[src/rtl/morse_stream_decoder_if.sv]
// -----------------------------------------------------------------------------
// morse_stream_decoder_if
//   Bundles the symbol inputs and the character FIFO handshake of the Morse
//   decoder. The key-timing front end and the character consumer sit on the
//   master side. The decoder sits on the slave side.
//
//   dot/dash/lg/wg : one symbol or gap event per clock (front end -> decoder)
//   rd_en          : consumer pop request; acts only while dvalid=1
//   dout           : FIFO head character, bit7 always 0
//   dvalid         : FIFO non-empty, dout valid
//   error          : one-cycle error pulse
//   fifo_count     : number of characters held in the FIFO
// -----------------------------------------------------------------------------
interface morse_stream_decoder_if #(
  parameter int CNT_W = 4
);
  logic             dot;
  logic             dash;
  logic             lg;
  logic             wg;
  logic             rd_en;
  logic [7:0]       dout;
  logic             dvalid;
  logic             error;
  logic [CNT_W-1:0] fifo_count;

  modport master (
    output dot, dash, lg, wg, rd_en,
    input  dout, dvalid, error, fifo_count
  );

  modport slave (
    input  dot, dash, lg, wg, rd_en,
    output dout, dvalid, error, fifo_count
  );
endinterface

[src/rtl/morse_stream_decoder.sv]
// -----------------------------------------------------------------------------
// morse_stream_decoder
//   Collects dot/dash symbols into letters of up to MAX_LEN symbols. On a letter
//   gap (lg) or a word gap (wg) it translates the letter to 7-bit ASCII: A-Z,
//   0-9 and '='. The character goes into a FIFO_DEPTH-entry output FIFO. A word
//   gap also queues a single space. Unknown codes, symbol overruns, dot+dash
//   collisions and FIFO overflow each raise a one-cycle error pulse.
//
//   Optional feature: define MORSE_PUNCT_EN to also decode . , ? - and /.
//   This needs MAX_LEN >= 6. When it is not defined, those codes are misses.
//
// Ports
//   clk   : rising-edge clock
//   rst_n : asynchronous active-low reset
//   bus   : morse_stream_decoder_if slave (symbols in, FIFO handshake out)
// -----------------------------------------------------------------------------
module morse_stream_decoder #(
  parameter int MAX_LEN    = 6,   // 5..8
  parameter int FIFO_DEPTH = 8,   // power of 2, >= 2
  parameter int CNT_W      = 4    // 2**CNT_W > FIFO_DEPTH
) (
  input logic                   clk,
  input logic                   rst_n,
  morse_stream_decoder_if.slave bus
);

  localparam int PTR_W = $clog2(FIFO_DEPTH);

  localparam logic [0:0] IDLE       = 1'b0;
  localparam logic [0:0] EMIT_SPACE = 1'b1;

  // Returns {hit, ascii}. The code is right-aligned, with the first symbol in
  // the most significant used bit. Dot = 0, dash = 1.
  function automatic logic [7:0] lookup(input logic [3:0] len, input logic [7:0] code);
    logic [7:0] r;
    case ({len, code})
      {4'd2, 8'b01}:    r = {1'b1, 7'h41}; // A
      {4'd4, 8'b1000}:  r = {1'b1, 7'h42}; // B
      {4'd4, 8'b1010}:  r = {1'b1, 7'h43}; // C
      {4'd3, 8'b100}:   r = {1'b1, 7'h44}; // D
      {4'd1, 8'b0}:     r = {1'b1, 7'h45}; // E
      {4'd4, 8'b0010}:  r = {1'b1, 7'h46}; // F
      {4'd3, 8'b110}:   r = {1'b1, 7'h47}; // G
      {4'd4, 8'b0000}:  r = {1'b1, 7'h48}; // H
      {4'd2, 8'b00}:    r = {1'b1, 7'h49}; // I
      {4'd4, 8'b0111}:  r = {1'b1, 7'h4A}; // J
      {4'd3, 8'b101}:   r = {1'b1, 7'h4B}; // K
      {4'd4, 8'b0100}:  r = {1'b1, 7'h4C}; // L
      {4'd2, 8'b11}:    r = {1'b1, 7'h4D}; // M
      {4'd2, 8'b10}:    r = {1'b1, 7'h4E}; // N
      {4'd3, 8'b111}:   r = {1'b1, 7'h4F}; // O
      {4'd4, 8'b0110}:  r = {1'b1, 7'h50}; // P
      {4'd4, 8'b1101}:  r = {1'b1, 7'h51}; // Q
      {4'd3, 8'b010}:   r = {1'b1, 7'h52}; // R
      {4'd3, 8'b000}:   r = {1'b1, 7'h53}; // S
      {4'd1, 8'b1}:     r = {1'b1, 7'h54}; // T
      {4'd3, 8'b001}:   r = {1'b1, 7'h55}; // U
      {4'd4, 8'b0001}:  r = {1'b1, 7'h56}; // V
      {4'd3, 8'b011}:   r = {1'b1, 7'h57}; // W
      {4'd4, 8'b1001}:  r = {1'b1, 7'h58}; // X
      {4'd4, 8'b1011}:  r = {1'b1, 7'h59}; // Y
      {4'd4, 8'b1100}:  r = {1'b1, 7'h5A}; // Z
      {4'd5, 8'b11111}: r = {1'b1, 7'h30}; // 0
      {4'd5, 8'b01111}: r = {1'b1, 7'h31}; // 1
      {4'd5, 8'b00111}: r = {1'b1, 7'h32}; // 2
      {4'd5, 8'b00011}: r = {1'b1, 7'h33}; // 3
      {4'd5, 8'b00001}: r = {1'b1, 7'h34}; // 4
      {4'd5, 8'b00000}: r = {1'b1, 7'h35}; // 5
      {4'd5, 8'b10000}: r = {1'b1, 7'h36}; // 6
      {4'd5, 8'b11000}: r = {1'b1, 7'h37}; // 7
      {4'd5, 8'b11100}: r = {1'b1, 7'h38}; // 8
      {4'd5, 8'b11110}: r = {1'b1, 7'h39}; // 9
      {4'd5, 8'b10001}: r = {1'b1, 7'h3D}; // =
`ifdef MORSE_PUNCT_EN
      {4'd6, 8'b010101}: r = {1'b1, 7'h2E}; // .
      {4'd6, 8'b110011}: r = {1'b1, 7'h2C}; // ,
      {4'd6, 8'b001100}: r = {1'b1, 7'h3F}; // ?
      {4'd6, 8'b100001}: r = {1'b1, 7'h2D}; // -
      {4'd5, 8'b10010}:  r = {1'b1, 7'h2F}; // /
`endif
      default:          r = 8'h00;
    endcase
    return r;
  endfunction

  logic [0:0]         state_q, state_n;
  logic [MAX_LEN-1:0] bits_q, bits_n;
  logic [3:0]         len_q, len_n;
  logic               bad_q, bad_n;
  logic               last_space_q;  // suppresses the space: last push was 0x20 or nothing was pushed yet
  logic [7:0]         look;
  logic               push_req;
  logic [6:0]         push_char;
  logic               err_sym, err_miss;

  logic [6:0]         mem [FIFO_DEPTH];
  logic [PTR_W-1:0]   wr_ptr, rd_ptr;
  logic [CNT_W-1:0]   count;
  logic               err_q;
  logic               pop, full, push_ok, drop;

  // NOTE: every variable gets a default at the top of the block, so an
  // incomplete branch cannot infer a latch.
  always_comb begin
    state_n   = state_q;
    bits_n    = bits_q;
    len_n     = len_q;
    bad_n     = bad_q;
    look      = 8'h00;
    push_req  = 1'b0;
    push_char = 7'h00;
    err_sym   = 1'b0;
    err_miss  = 1'b0;

    // The symbol is appended first, so a gap in the same cycle closes the letter including it.
    if (bus.dot && bus.dash) begin
      err_sym = 1'b1;
    end else if (bus.dot || bus.dash) begin
      if (len_q == 4'(MAX_LEN)) begin
        err_sym = 1'b1;
        bad_n   = 1'b1;
      end else begin
        bits_n = {bits_q[MAX_LEN-2:0], bus.dash};
        len_n  = len_q + 4'd1;
      end
    end

    if (state_q == EMIT_SPACE) begin
      // Gaps are ignored here. The word-gap space is the only push this cycle.
      state_n = IDLE;
      if (!last_space_q) begin
        push_req  = 1'b1;
        push_char = 7'h20;
      end
    end else if (bus.lg || bus.wg) begin
      if (len_n != 4'd0 && !bad_n) begin
        look = lookup(len_n, 8'(bits_n));
        if (look[7]) begin
          push_req  = 1'b1;
          push_char = look[6:0];
        end else begin
          err_miss = 1'b1;
        end
      end
      bits_n = '0;
      len_n  = 4'd0;
      bad_n  = 1'b0;
      if (bus.wg) state_n = EMIT_SPACE;
    end
  end

  assign pop     = bus.dvalid & bus.rd_en;
  assign full    = (count == CNT_W'(FIFO_DEPTH));
  assign push_ok = push_req & (~full | pop);
  assign drop    = push_req & full & ~pop;

  // NOTE: state registers use non-blocking assignments. Every flop in this
  // block then samples the values from before the edge.
  always_ff @(posedge clk or negedge rst_n) begin
    if (!rst_n) begin
      state_q      <= IDLE;
      bits_q       <= '0;
      len_q        <= 4'd0;
      bad_q        <= 1'b0;
      last_space_q <= 1'b1;
      wr_ptr       <= '0;
      rd_ptr       <= '0;
      count        <= '0;
      err_q        <= 1'b0;
    end else begin
      state_q <= state_n;
      bits_q  <= bits_n;
      len_q   <= len_n;
      bad_q   <= bad_n;
      err_q   <= err_sym | err_miss | drop;
      if (push_ok) begin
        wr_ptr       <= wr_ptr + 1'b1;
        last_space_q <= (push_char == 7'h20);
      end
      if (pop) rd_ptr <= rd_ptr + 1'b1;
      case ({push_ok, pop})
        2'b10:   count <= count + 1'b1;
        2'b01:   count <= count - 1'b1;
        default: count <= count;
      endcase
    end
  end

  // NOTE: the storage array is not reset. dout is gated by dvalid, so stale
  // contents are never visible.
  always_ff @(posedge clk) begin
    if (push_ok) mem[wr_ptr] <= push_char;
  end

  assign bus.dvalid     = (count != '0);
  assign bus.dout       = bus.dvalid ? {1'b0, mem[rd_ptr]} : 8'h00;
  assign bus.error      = err_q;
  assign bus.fifo_count = count;

endmodule
[src/flat_wrapper.sv]
// flat-port wrapper written by rule: the top's interface ports become plain ports
module morse_stream_decoder_flat 
#(
  parameter int MAX_LEN    = 6,          
  parameter int FIFO_DEPTH = 8,                      
  parameter int CNT_W      = 4                            
)
  (clk, rst_n, bus_dot, bus_dash, bus_lg, bus_wg, bus_rd_en, bus_dout, bus_dvalid, bus_error, bus_fifo_count);
  morse_stream_decoder_if #(.CNT_W(CNT_W)) bus_i ();
  input logic clk;
  input logic rst_n;
  input wire logic [$bits(bus_i.dot)-1:0] bus_dot;
  input wire logic [$bits(bus_i.dash)-1:0] bus_dash;
  input wire logic [$bits(bus_i.lg)-1:0] bus_lg;
  input wire logic [$bits(bus_i.wg)-1:0] bus_wg;
  input wire logic [$bits(bus_i.rd_en)-1:0] bus_rd_en;
  output wire logic [$bits(bus_i.dout)-1:0] bus_dout;
  output wire logic [$bits(bus_i.dvalid)-1:0] bus_dvalid;
  output wire logic [$bits(bus_i.error)-1:0] bus_error;
  output wire logic [$bits(bus_i.fifo_count)-1:0] bus_fifo_count;
  assign bus_i.dot = bus_dot;
  assign bus_i.dash = bus_dash;
  assign bus_i.lg = bus_lg;
  assign bus_i.wg = bus_wg;
  assign bus_i.rd_en = bus_rd_en;
  assign bus_dout = bus_i.dout;
  assign bus_dvalid = bus_i.dvalid;
  assign bus_error = bus_i.error;
  assign bus_fifo_count = bus_i.fifo_count;
  morse_stream_decoder #(.MAX_LEN(MAX_LEN), .FIFO_DEPTH(FIFO_DEPTH), .CNT_W(CNT_W)) u_core (.clk(clk), .rst_n(rst_n), .bus(bus_i));
endmodule
[config.mk]
export PLATFORM = asap7
export DESIGN_NAME = morse_stream_decoder_flat
export DESIGN_NICKNAME = d
export VERILOG_FILES = /design/src/rtl/morse_stream_decoder_if.sv /design/src/rtl/morse_stream_decoder.sv /design/src/flat_wrapper.sv
export SDC_FILE = /design/constraint.sdc
export NUM_CORES = 1
export LEC_CHECK = 0
export BUFFER_PORTS_ARGS = -buffer_cell BUFx2_ASAP7_75t_R
export CAP_MARGIN = 20
export CORE_MARGIN = 2
export CORE_UTILIZATION = 55
export CORNER = BC
export DETAILED_ROUTE_END_ITERATION = 7
export GPL_TIMING_DRIVEN = 0
export PLACE_DENSITY = 0.77
export SLEW_MARGIN = 0
export SYNTH_ARGS = -nofsm -noshare
export SYNTH_HDL_FRONTEND = slang
export SYNTH_SLANG_ARGS = --single-unit
[constraint.sdc]
# times in ps, capacitances in fF
create_clock -name clk -period 400 [get_ports clk]
set_clock_uncertainty 10 [all_clocks]
set_input_delay 80 -clock clk [delete_from_list [all_inputs] [get_ports clk]]
set_output_delay 80 -clock clk [all_outputs]
set_load 10 [all_outputs]
==> results of run 1 <==
## flip-flops by register name (all words and copies together), names as in the netlist, 3 cells and up
name	cells
u_core.wr_ptr	3
u_core.rd_ptr	3
u_core.bits_q	6
u_core.mem	56
u_core.bus.fifo_count	4
u_core.len_q	4
## layout by cell type, fill, tap and decap left out, types with 3 or more instances in the layout
| cell type | n |
|---|---|
| AO221x1 | 5 |
| AND2x2 | 28 |
| AOI211x1 | 5 |
| OA211x2 | 46 |
| NOR2x1 | 40 |
| DFFHQNx1 | 56 |
| BUFx6f | 6 |
| AND4x1 | 7 |
| BUFx3 | 16 |
| AO21x1 | 51 |
| AO22x1 | 4 |
| OR2x2 | 3 |
| AND4x2 | 4 |
| AND3x1 | 30 |
| BUFx4 | 9 |
| OAI21x1 | 8 |
| BUFx2 | 39 |
| AOI21x1 | 8 |
| INVx1 | 57 |
| AO21x2 | 12 |
| NAND2x1 | 53 |
| DFFASRHQNx1 | 24 |
| XNOR2x1 | 3 |
| BUFx4f | 6 |
| OR3x1 | 24 |
| OR4x1 | 8 |
| TIEHIx1 | 24 |
| XNOR2x2 | 5 |
| OA21x2 | 40 |
## path summary, 6_finish.rpt
kind | startpoint | endpoint | slack (ps) | depth (start not counted)
min in group asynchronous | rst_n | u_core.rd_ptr[0] | 29 | 1
hold / removal | u_core.mem[7][6] | u_core.mem[7][6] | 25 | 1
setup / recovery | bus_dash | u_core.bus.fifo_count[2] | 7 | 16
hold reg to reg | u_core.mem[7][6] | u_core.mem[7][6] | 25 | 1
max in group asynchronous | rst_n | u_core.last_space_q | 309 | 1
setup reg to reg | u_core.len_q[0] | u_core.bus.fifo_count[2] | 13 | 16
## cells by family (layout without fill, tap and decap cells)
family | count (synthesis) | in the layout | synth area share
compound gates | 190 | 190 | 0.285
xor+xnor | 10 | 10 | 0.0225
fa+ha+maj | 2 | 2 | 0.00454
buf+inv | 98 | 137 | 0.0850
flops | 80 | 80 | 0.345
other cells | 2 | 25 | 0.00119
simple gates | 206 | 206 | 0.258
## report_power, final
group | total, uW | leakage, uW | switching (uW) | internal [uW]
Clock | 187 | 0.00116 | 112 | 75.5
Combinational | 982 | 0.0380 | 526 | 456
Sequential | 621 | 0.0113 | 101 | 520
## layer usage
layer / GRT usage / vias up / routed length [um]
M7: 0 / - / 0
M6: 0 / 0 / 0
M5: 0.0168 / 0 / 26
M4: 0.0188 / 31 / 127
M3: 0.156 / 333 / 768
M2: 0.172 / 3032 / 581
M1: - / 2126 / -
## stage by stage
stage          utilization  setup TNS (ps)  worst slack (ps)  power, uW  instances
6_report             0.618               0              6.96       1790        734
5_1_grt              0.618               0              2.42       1850        734
4_1_cts              0.615               0              2.32       1790        730
3_5_place_dp         0.603            -996             -38.3       1610        714
3_3_place_gp         0.603            -950             -37.0       1600        714
2_1_floorplan            -               0              1.68       1480        611
## cell type report
class / instances / area, um2 / share of cell area
repair buffers: 23 / 1.74 / 0.0215
clock buffers: 12 / 1.22 / 0.0152
well taps: 84 / 2.45 / 0.0304
clock inverters: 4 / 0.350 / 0.00434
inverters: 57 / 2.49 / 0.0310
plain buffers: 41 / 3.78 / 0.0469
tie cells: 25 / 1.09 / 0.0136
multi-input cells: 408 / 42.0 / 0.521
flip-flops and latches: 80 / 25.4 / 0.316
## timing repair
action                     CTS  global route
setup buffers                0             4
setup endpoints to repair    0             1
gates resized for setup      0             0
## worst max-delay path, stage by stage
cell	delay (ps)
BUFx2	18
XOR2x1	25
BUFx6f	20
OA211x2	31
AO21x1	19
BUFx6f	16
AND2x4	16
OA211x2	22
OR3x1	30
AOI21x1	23
AND4x1	35
FAx1	21
INVx1	10
OR4x1	12
OA21x2	17
XNOR2x1	15
==> flow_summary.toml, run 1 <==
[clock_network]
hold_buffers = 0
clock_latency_ps = 49
clk_pin_slew_ps = 21
clock_sinks = 80
htree_levels = 3
clockBufferDepth = 2
clockRootBuffer = "BUFx4"
numCtsBuffers = 9
cts_tree = "built"

[route]
viasPerCell = 7.52
vias = 5522
drc_errors = 0
routed_wl_mm = 1.50
wire_per_inst_um = 2.05
drt-pass1-iter-count = 4
drtIter0Drc = 115
ant_nets = 0

[timing]
worst_pin_slew_ps = 86.2
max-slew-margin-rel = 0.731
whs_ps = 25.1
fin_crit_sh = 0.983
min_period_ps = 393
rsz0062_at_grt = "no"
finalHoldViolCount = 0
max_freq_mhz = 2540
drv_slew = 0
finalSetupViolations = 0

[layout]
drive_gt1_frac = 0.357
nFillCells = 743
nets = 653
area_growth_pct = 9.17
antenna_cells = 0
fin_area_um2 = 80.6

[pwr]
p_per_area_mw_per_mm2 = 22200
ir_worst_vdd_mv = 12.7
p_leak_uw = 0.0504

[die]
rows = 42
start_util = 0.566
dieArea_um2 = 243
ios = 21
die_h_um = 15.6
fp.dieW_um = 15.6
core_um2 = 130

[run_status]
status = "completed"

[yosys]
synthTopCellsByArea = "DFFHQNx1 22%, DFFASRHQNx1 12%, OA211x2 7.3%"
yosysWarnings = 1
netlist_instances = 588
synth_cell_types = 48
synth_top_area_share = 0.221
async_flop_share = 0.300
synthTopCellsByCount = "57 x INVx1, 56 x DFFHQNx1, 53 x NAND2x1, 51 x AO21x1, 46 x OA211x2"
yosysSeqAreaShare = 0.345
synth-seq-cells = 80
yosysMostFrequentCell = "INVx1"
synth_area_um2 = 73.8
synth_top_area_cell = "DFFHQNx1"
synthFlopType = "DFFHQNx1"
syn_area_per_cell_um2 = 0.125

[critical_path]
endpoint_kind = "register"
crit_type = "primary input to register"
arrival_ps = 416
cp_max_fo = 10
worst_ep_required_time_ps = 423
start_kind = "primary input"

[global_routing]
grt_first_pass_wirelength_mm = 2.41
grt_use_total = 0.0753
grt-ovfl-total = 0
grt_pass1_vias = 4948
grt_max_degree = 25

[placement]
dp_hpwl_mm = 1.10
port-buffer-count = 19
gp_congestion = 0.540
placed_cell_area_um2 = 78.6

[min_path]
hold_path_class = "register to register"

[job]
maxCapViolCount = 0
No activity file was read; power rests on OpenSTA's default activity.
==> run 2: changes to the inputs <==
--- a/config.mk
+++ b/config.mk
@@ -8,11 +8,10 @@
 export BUFFER_PORTS_ARGS = -buffer_cell BUFx2_ASAP7_75t_R
 export CAP_MARGIN = 20
 export CORE_MARGIN = 2
-export CORE_UTILIZATION = 55
+export CORE_UTILIZATION = 44
 export CORNER = BC
 export DETAILED_ROUTE_END_ITERATION = 7
 export GPL_TIMING_DRIVEN = 0
-export PLACE_DENSITY = 0.77
 export SLEW_MARGIN = 0
 export SYNTH_ARGS = -nofsm -noshare
 export SYNTH_HDL_FRONTEND = slang
==> run 2 against run 1 <==
Sequential power barely moved. Hold slack improved by 0.11 ps. Die area rose by 18%. Highest routed layer unchanged. Non-clock buffer count rose by 2. Core utilization fell by 12 points. Routed wire length rose by 3.3%. Fmax rose by 0.62%. Combinational power barely moved. Global-route usage fell by 0.75 points.
==> flow_summary.toml, run 2 (synthesis gave the netlist of run 1 again) <==
[run_status]
status = "completed"

[timing]
worst_pin_slew_ps = 83.3
finalHoldViolCount = 0
finalSetupViolations = 0
min_period_ps = 391
fin_crit_sh = 0.977
postLayoutSetupSlackWorst_ps = 9.39
max-slew-margin-rel = 0.740
max_freq_mhz = 2560
whs_ps = 25.2
drv_slew = 0
rsz0062_at_grt = "no"

[route]
ant_nets = 0
wire_per_inst_um = 2.09
vias = 5381
viasPerCell = 7.22
drc_errors = 0
drt-m2-wl_um = 605
wl_m3_um = 819
routed_wl_mm = 1.55
drtIter0Drc = 126
drt-pass1-iter-count = 3
wl_m4_um = 99

[layout]
regMostFlops = "u_core.mem"
largest_reg_flops = 56
antenna_cells = 0
postLayoutCoreUtil = 0.498
fin_area_um2 = 81.2
final_cell_mix = "57 x INVx1, 56 x DFFHQNx1, 53 x NAND2x1, 51 x AO21x1, 46 x OA211x2"
drive_gt1_frac = 0.358
nets = 655
reg_top3 = "u_core.mem x56, u_core.bits_q x6"
layout_commonest_cell = "INVx1"
final_cells = 745
nFillCells = 899
area_growth_pct = 10.0

[global_routing]
grt_max_degree = 25
grt_first_pass_wirelength_mm = 2.52
grt-ovfl-total = 0
grt_use_total = 0.0678
grt_pass1_vias = 5008

[min_path]
hp-start = "u_core.mem[7][6]"
hold_path_class = "register to register"

[die]
core_um2 = 163
ios = 21
rows = 47
dieArea_um2 = 287
fp.dieW_um = 17.0
start_util = 0.452
die_h_um = 17.0

[critical_path]
critPathLaunch = "bus_dash"
r2r-start = "u_core.len_q[0]"
endpoint_kind = "register"
cp_max_fo = 10
worst_ep_required_time_ps = 422
start_kind = "primary input"
slowest_stage = "AND4x1"
crit_type = "primary input to register"
max_stage_delay_ps = 35
cp_cell_sequence = "BUFx2 > XOR2x1 > BUFx6f > OA211x2 > AO21x1 > BUFx6f > AND2x4 > OA211x2 > OR3x1 > AOI21x1 > AND4x1 > FAx1 > INVx1 > OR4x1 > OA21x2 > XNOR2x1"
arrival_ps = 413

[clock_network]
hold_buffers = 0
clock_sinks = 80
clock_latency_ps = 48
cts_tree = "built"
clockBufferDepth = 2
numCtsBuffers = 9
clockRootBuffer = "BUFx4"
clk_pin_slew_ps = 18
htree_levels = 3

[placement]
post-place-ws_ps = -40.7
dp_cells = 724
dp_hpwl_mm = 1.17
placed_cell_area_um2 = 78.9
gp_congestion = 0.545
port-buffer-count = 19

[job]
maxCapViolCount = 0

[pwr]
p_leak_uw = 0.0508
p_per_area_mw_per_mm2 = 22300
ir_worst_vdd_mv = 4.89
-- run 2: cell types whose count changed in the layout (fill, tap and decap cells not counted) --
cell and change:
INVx5 -2, BUFx5 +1, BUFx12 +2, BUFx3 +2, BUFx4f -2
-- run 2: repair_timing --
action,in CTS,in global routing
pin swaps,0,1
endpoints found under the setup margin,1,1
setup buffers,2,4
resized for setup,0,0
-- run 2: where the power goes --
part | total, uW | internal (uW) | switching [uW]
clock network | 204 | 100 | 104
registers | 621 | 520 | 101
logic | 985 | 459 | 526
-- run 2: critical path, delay by kind of cell --
| kind | cells | cell delay [ps] |
|---|---|---|
| AOI/OAI and AO/OA | 5 | 110 |
| and+or+nand+nor | 4 | 92 |
| buffers and inverters | 4 | 64 |
| xor gates and xnor gates | 2 | 40 |
| adders and majority gates | 1 | 21 |
-- run 2: cell type report --
type	instances	area [um2]	share of cell area
well taps	94	2.74	0.0338
flip-flops and latches	80	25.4	0.313
clock buffers	13	1.57	0.0194
inverters	57	2.49	0.0307
tie cells	25	1.09	0.0135
repair buffers	25	1.91	0.0235
multi-input cells	408	42.0	0.518
clock inverters	2	0.146	0.00180
plain buffers	41	3.78	0.0465
-- run 2: worst paths after layout --
check / to / slack (ps) / depth (start not counted)
hold / removal: u_core.mem[7][6] / 25 / 1
max in group asynchronous: u_core.last_space_q / 308 / 1
setup / recovery: u_core.bus.fifo_count[2] / 9 / 16
setup reg to reg: u_core.bus.fifo_count[2] / 16 / 16
hold reg to reg: u_core.mem[7][6] / 25 / 1
min in group asynchronous: u_core.bits_q[5] / 31 / 1
-- run 2: per-layer routing --
| layer | vias up | global-route usage | share of wire |
|---|---|---|---|
| M4 | 31 | 0.0117 | 0.064 |
| M5 | 0 | 0.0183 | 0.019 |
| M6 | 0 | 0 | 0 |
| M2 | 2995 | 0.148 | 0.39 |
| M3 | 227 | 0.147 | 0.53 |
| M7 | - | 0 | 0 |
| M1 | 2128 | - | - |
-- run 2: stage by stage --
| step | power, uW | setup TNS [ps] |
|---|---|---|
| 2_1_floorplan | 1480 | 0 |
| 3_3_place_gp | 1610 | -1091 |
| 3_5_place_dp | 1610 | -1122 |
| 4_1_cts | 1810 | 0 |
| 5_1_grt | 1870 | 0 |
| 6_report | 1810 | 0 |
==> run 3: changes to the inputs <==
==> constraint.sdc (replaced) <==
# times in ps, capacitances in fF
create_clock -name clk -period 390 [get_ports clk]
set_clock_uncertainty 10 [all_clocks]
set_input_delay 78 -clock clk [delete_from_list [all_inputs] [get_ports clk]]
set_output_delay 78 -clock clk [all_outputs]
set_load 10 [all_outputs]
==> run 3 against run 2 <==
Sequential cell count stayed put. Design area is 0.38% higher. Sequential power is 2% higher. Core utilization is 0.19 points higher. Clock power is 7% higher. Global-route usage is 0.062 points lower. Sequential share of layout area is 0.12 points lower. Setup slack worse by 1.2 ps. Critical path type unchanged. Highest routed layer unchanged.
==> flow_summary.toml, run 3 (synthesis gave the netlist of run 1 again) <==
[global_routing]
grt_use_total = 0.0671
grt_first_pass_wirelength_mm = 2.48
grt-ovfl-total = 0
busiest_layer = "M3"
m2_usage = 0.146
m3_usage = 0.149
grt_pass1_vias = 4870
use_m4 = 0.0141
grt_max_degree = 25

[timing]
max-slew-margin-rel = 0.712
postLayoutSetupSlackWorst_ps = 8.16
worst_pin_slew_ps = 92.1
whs_ps = 25.3
drv_slew = 0
finalSetupViolations = 0
fin_crit_sh = 0.979
max_freq_mhz = 2620
rsz0062_at_grt = "no"
finalHoldViolCount = 0
min_period_ps = 382

[clock_network]
htree_levels = 3
numCtsBuffers = 9
clock_sinks = 80
clock_latency_ps = 50
cts_tree = "built"
clockRootBuffer = "BUFx4"
clockBufferDepth = 2
clk_pin_slew_ps = 19

[placement]
dp_cells = 724
post-place-ws_ps = -45.2
gp_congestion = 0.542
dp_hpwl_mm = 1.19
port-buffer-count = 19

[critical_path]
start_kind = "primary input"
arrival_ps = 406
crit_type = "primary input to register"
endpoint_kind = "register"
worst_ep_required_time_ps = 414
cp_max_fo = 10

[layout]
drive_gt1_frac = 0.363
area_growth_pct = 10.4
final_cells = 747
regMostFlops = "u_core.mem"
largest_reg_flops = 56
final_cell_mix = "57 x INVx1, 56 x DFFHQNx1, 53 x NAND2x1, 51 x AO21x1, 46 x OA211x2"
antenna_cells = 0
layout_commonest_cell = "INVx1"
reg_top3 = "u_core.mem x56, u_core.bits_q x6"
nets = 656

[die]
ios = 21
rows = 47
core_um2 = 163
start_util = 0.452
die_h_um = 17.0
fp.dieW_um = 17.0
dieArea_um2 = 287

[pwr]
p_leak_uw = 0.0511
p_total_uw = 1870
ir_worst_vdd_mv = 5.25
p_per_area_mw_per_mm2 = 22900

[route]
wire_per_inst_um = 2.14
drc_errors = 0
ant_nets = 0
vias = 5382
drtIter0Drc = 181
drt-pass1-iter-count = 4
routed_wl_mm = 1.60
viasPerCell = 7.20

[min_path]
hold_path_class = "register to register"

[run_status]
status = "completed"

[job]
maxCapViolCount = 0
[run 3: cell count changes in the layout (fill, tap and decap cells not counted), sizes merged]
cell	previous run	this run
INV	59	63
BUF	79	77
[run 3: timing repair]
action | in CTS | in global routing
resized for setup | 0 | 2
hold buffers | 0 | 0
setup endpoints to repair | 1 | 1
setup buffers | 3 | 4
pin swaps | 1 | 2
hold endpoints to repair | 0 | 0
[run 3: area by class of cell]
| class | count | area, um2 |
|---|---|---|
| buffer | 41 | 3.83 |
| clock buffer | 10 | 1.36 |
| clock inverter | 6 | 0.496 |
| fill | 919 | 81.6 |
| inverter | 57 | 2.49 |
| multi-input combinational | 408 | 42.0 |
| sequential | 80 | 25.4 |
| tap | 94 | 2.74 |
| tie | 25 | 1.09 |
| timing repair buffer | 26 | 2.00 |
[run 3: critical path: stages]
cell     delay, ps
BUFx2           18
XOR2x1          25
BUFx6f          20
OA211x2         30
AO21x1          19
BUFx6f          16
AND2x4          16
OA211x2         22
OR3x1           28
AOI21x1         21
AND4x2          33
FAx1            19
INVx1           10
OR4x1           12
OA21x2          17
XNOR2x1         15
[run 3: metrics by stage]
step / util / cell area [um2] / TNS [ps]
floorplan: - / 74.8 / -2.24
detailed placement: 0.484 / 78.9 / -1535
finish: 0.500 / 81.5 / 0
global route: 0.500 / 81.5 / 0
global placement: 0.484 / 78.9 / -1490
CTS: 0.497 / 81.1 / 0
[run 3: worst paths after layout]
kind / slack (ps) / cells past startpoint / from / endpoint
worst max register to register: 13 / 16 / u_core.len_q[3] / u_core.bus.fifo_count[2]
max in group asynchronous: 294 / 1 / rst_n / u_core.last_space_q
min in group asynchronous: 26 / 1 / rst_n / u_core.bits_q[4]
worst min register to register: 25 / 1 / u_core.mem[7][6] / u_core.mem[7][6]
worst min-delay path: 25 / 1 / u_core.mem[7][6] / u_core.mem[7][6]
worst max-delay path: 8 / 16 / bus_dash / u_core.bus.fifo_count[2]
[run 3: per-layer routing]
layer	wire, um	up-vias
M1	-	2131
M5	22	0
M4	77	25
M3	852	208
M6	0	0
M7	0	-
M2	648	3018
[run 3: report_power, final]
part | switching (uW) | leakage [uW] | internal [uW] | total, uW
logic | 542 | 0.0383 | 471 | 1010
clock network | 120 | 0.00150 | 98.6 | 219
registers | 103 | 0.0113 | 533 | 636
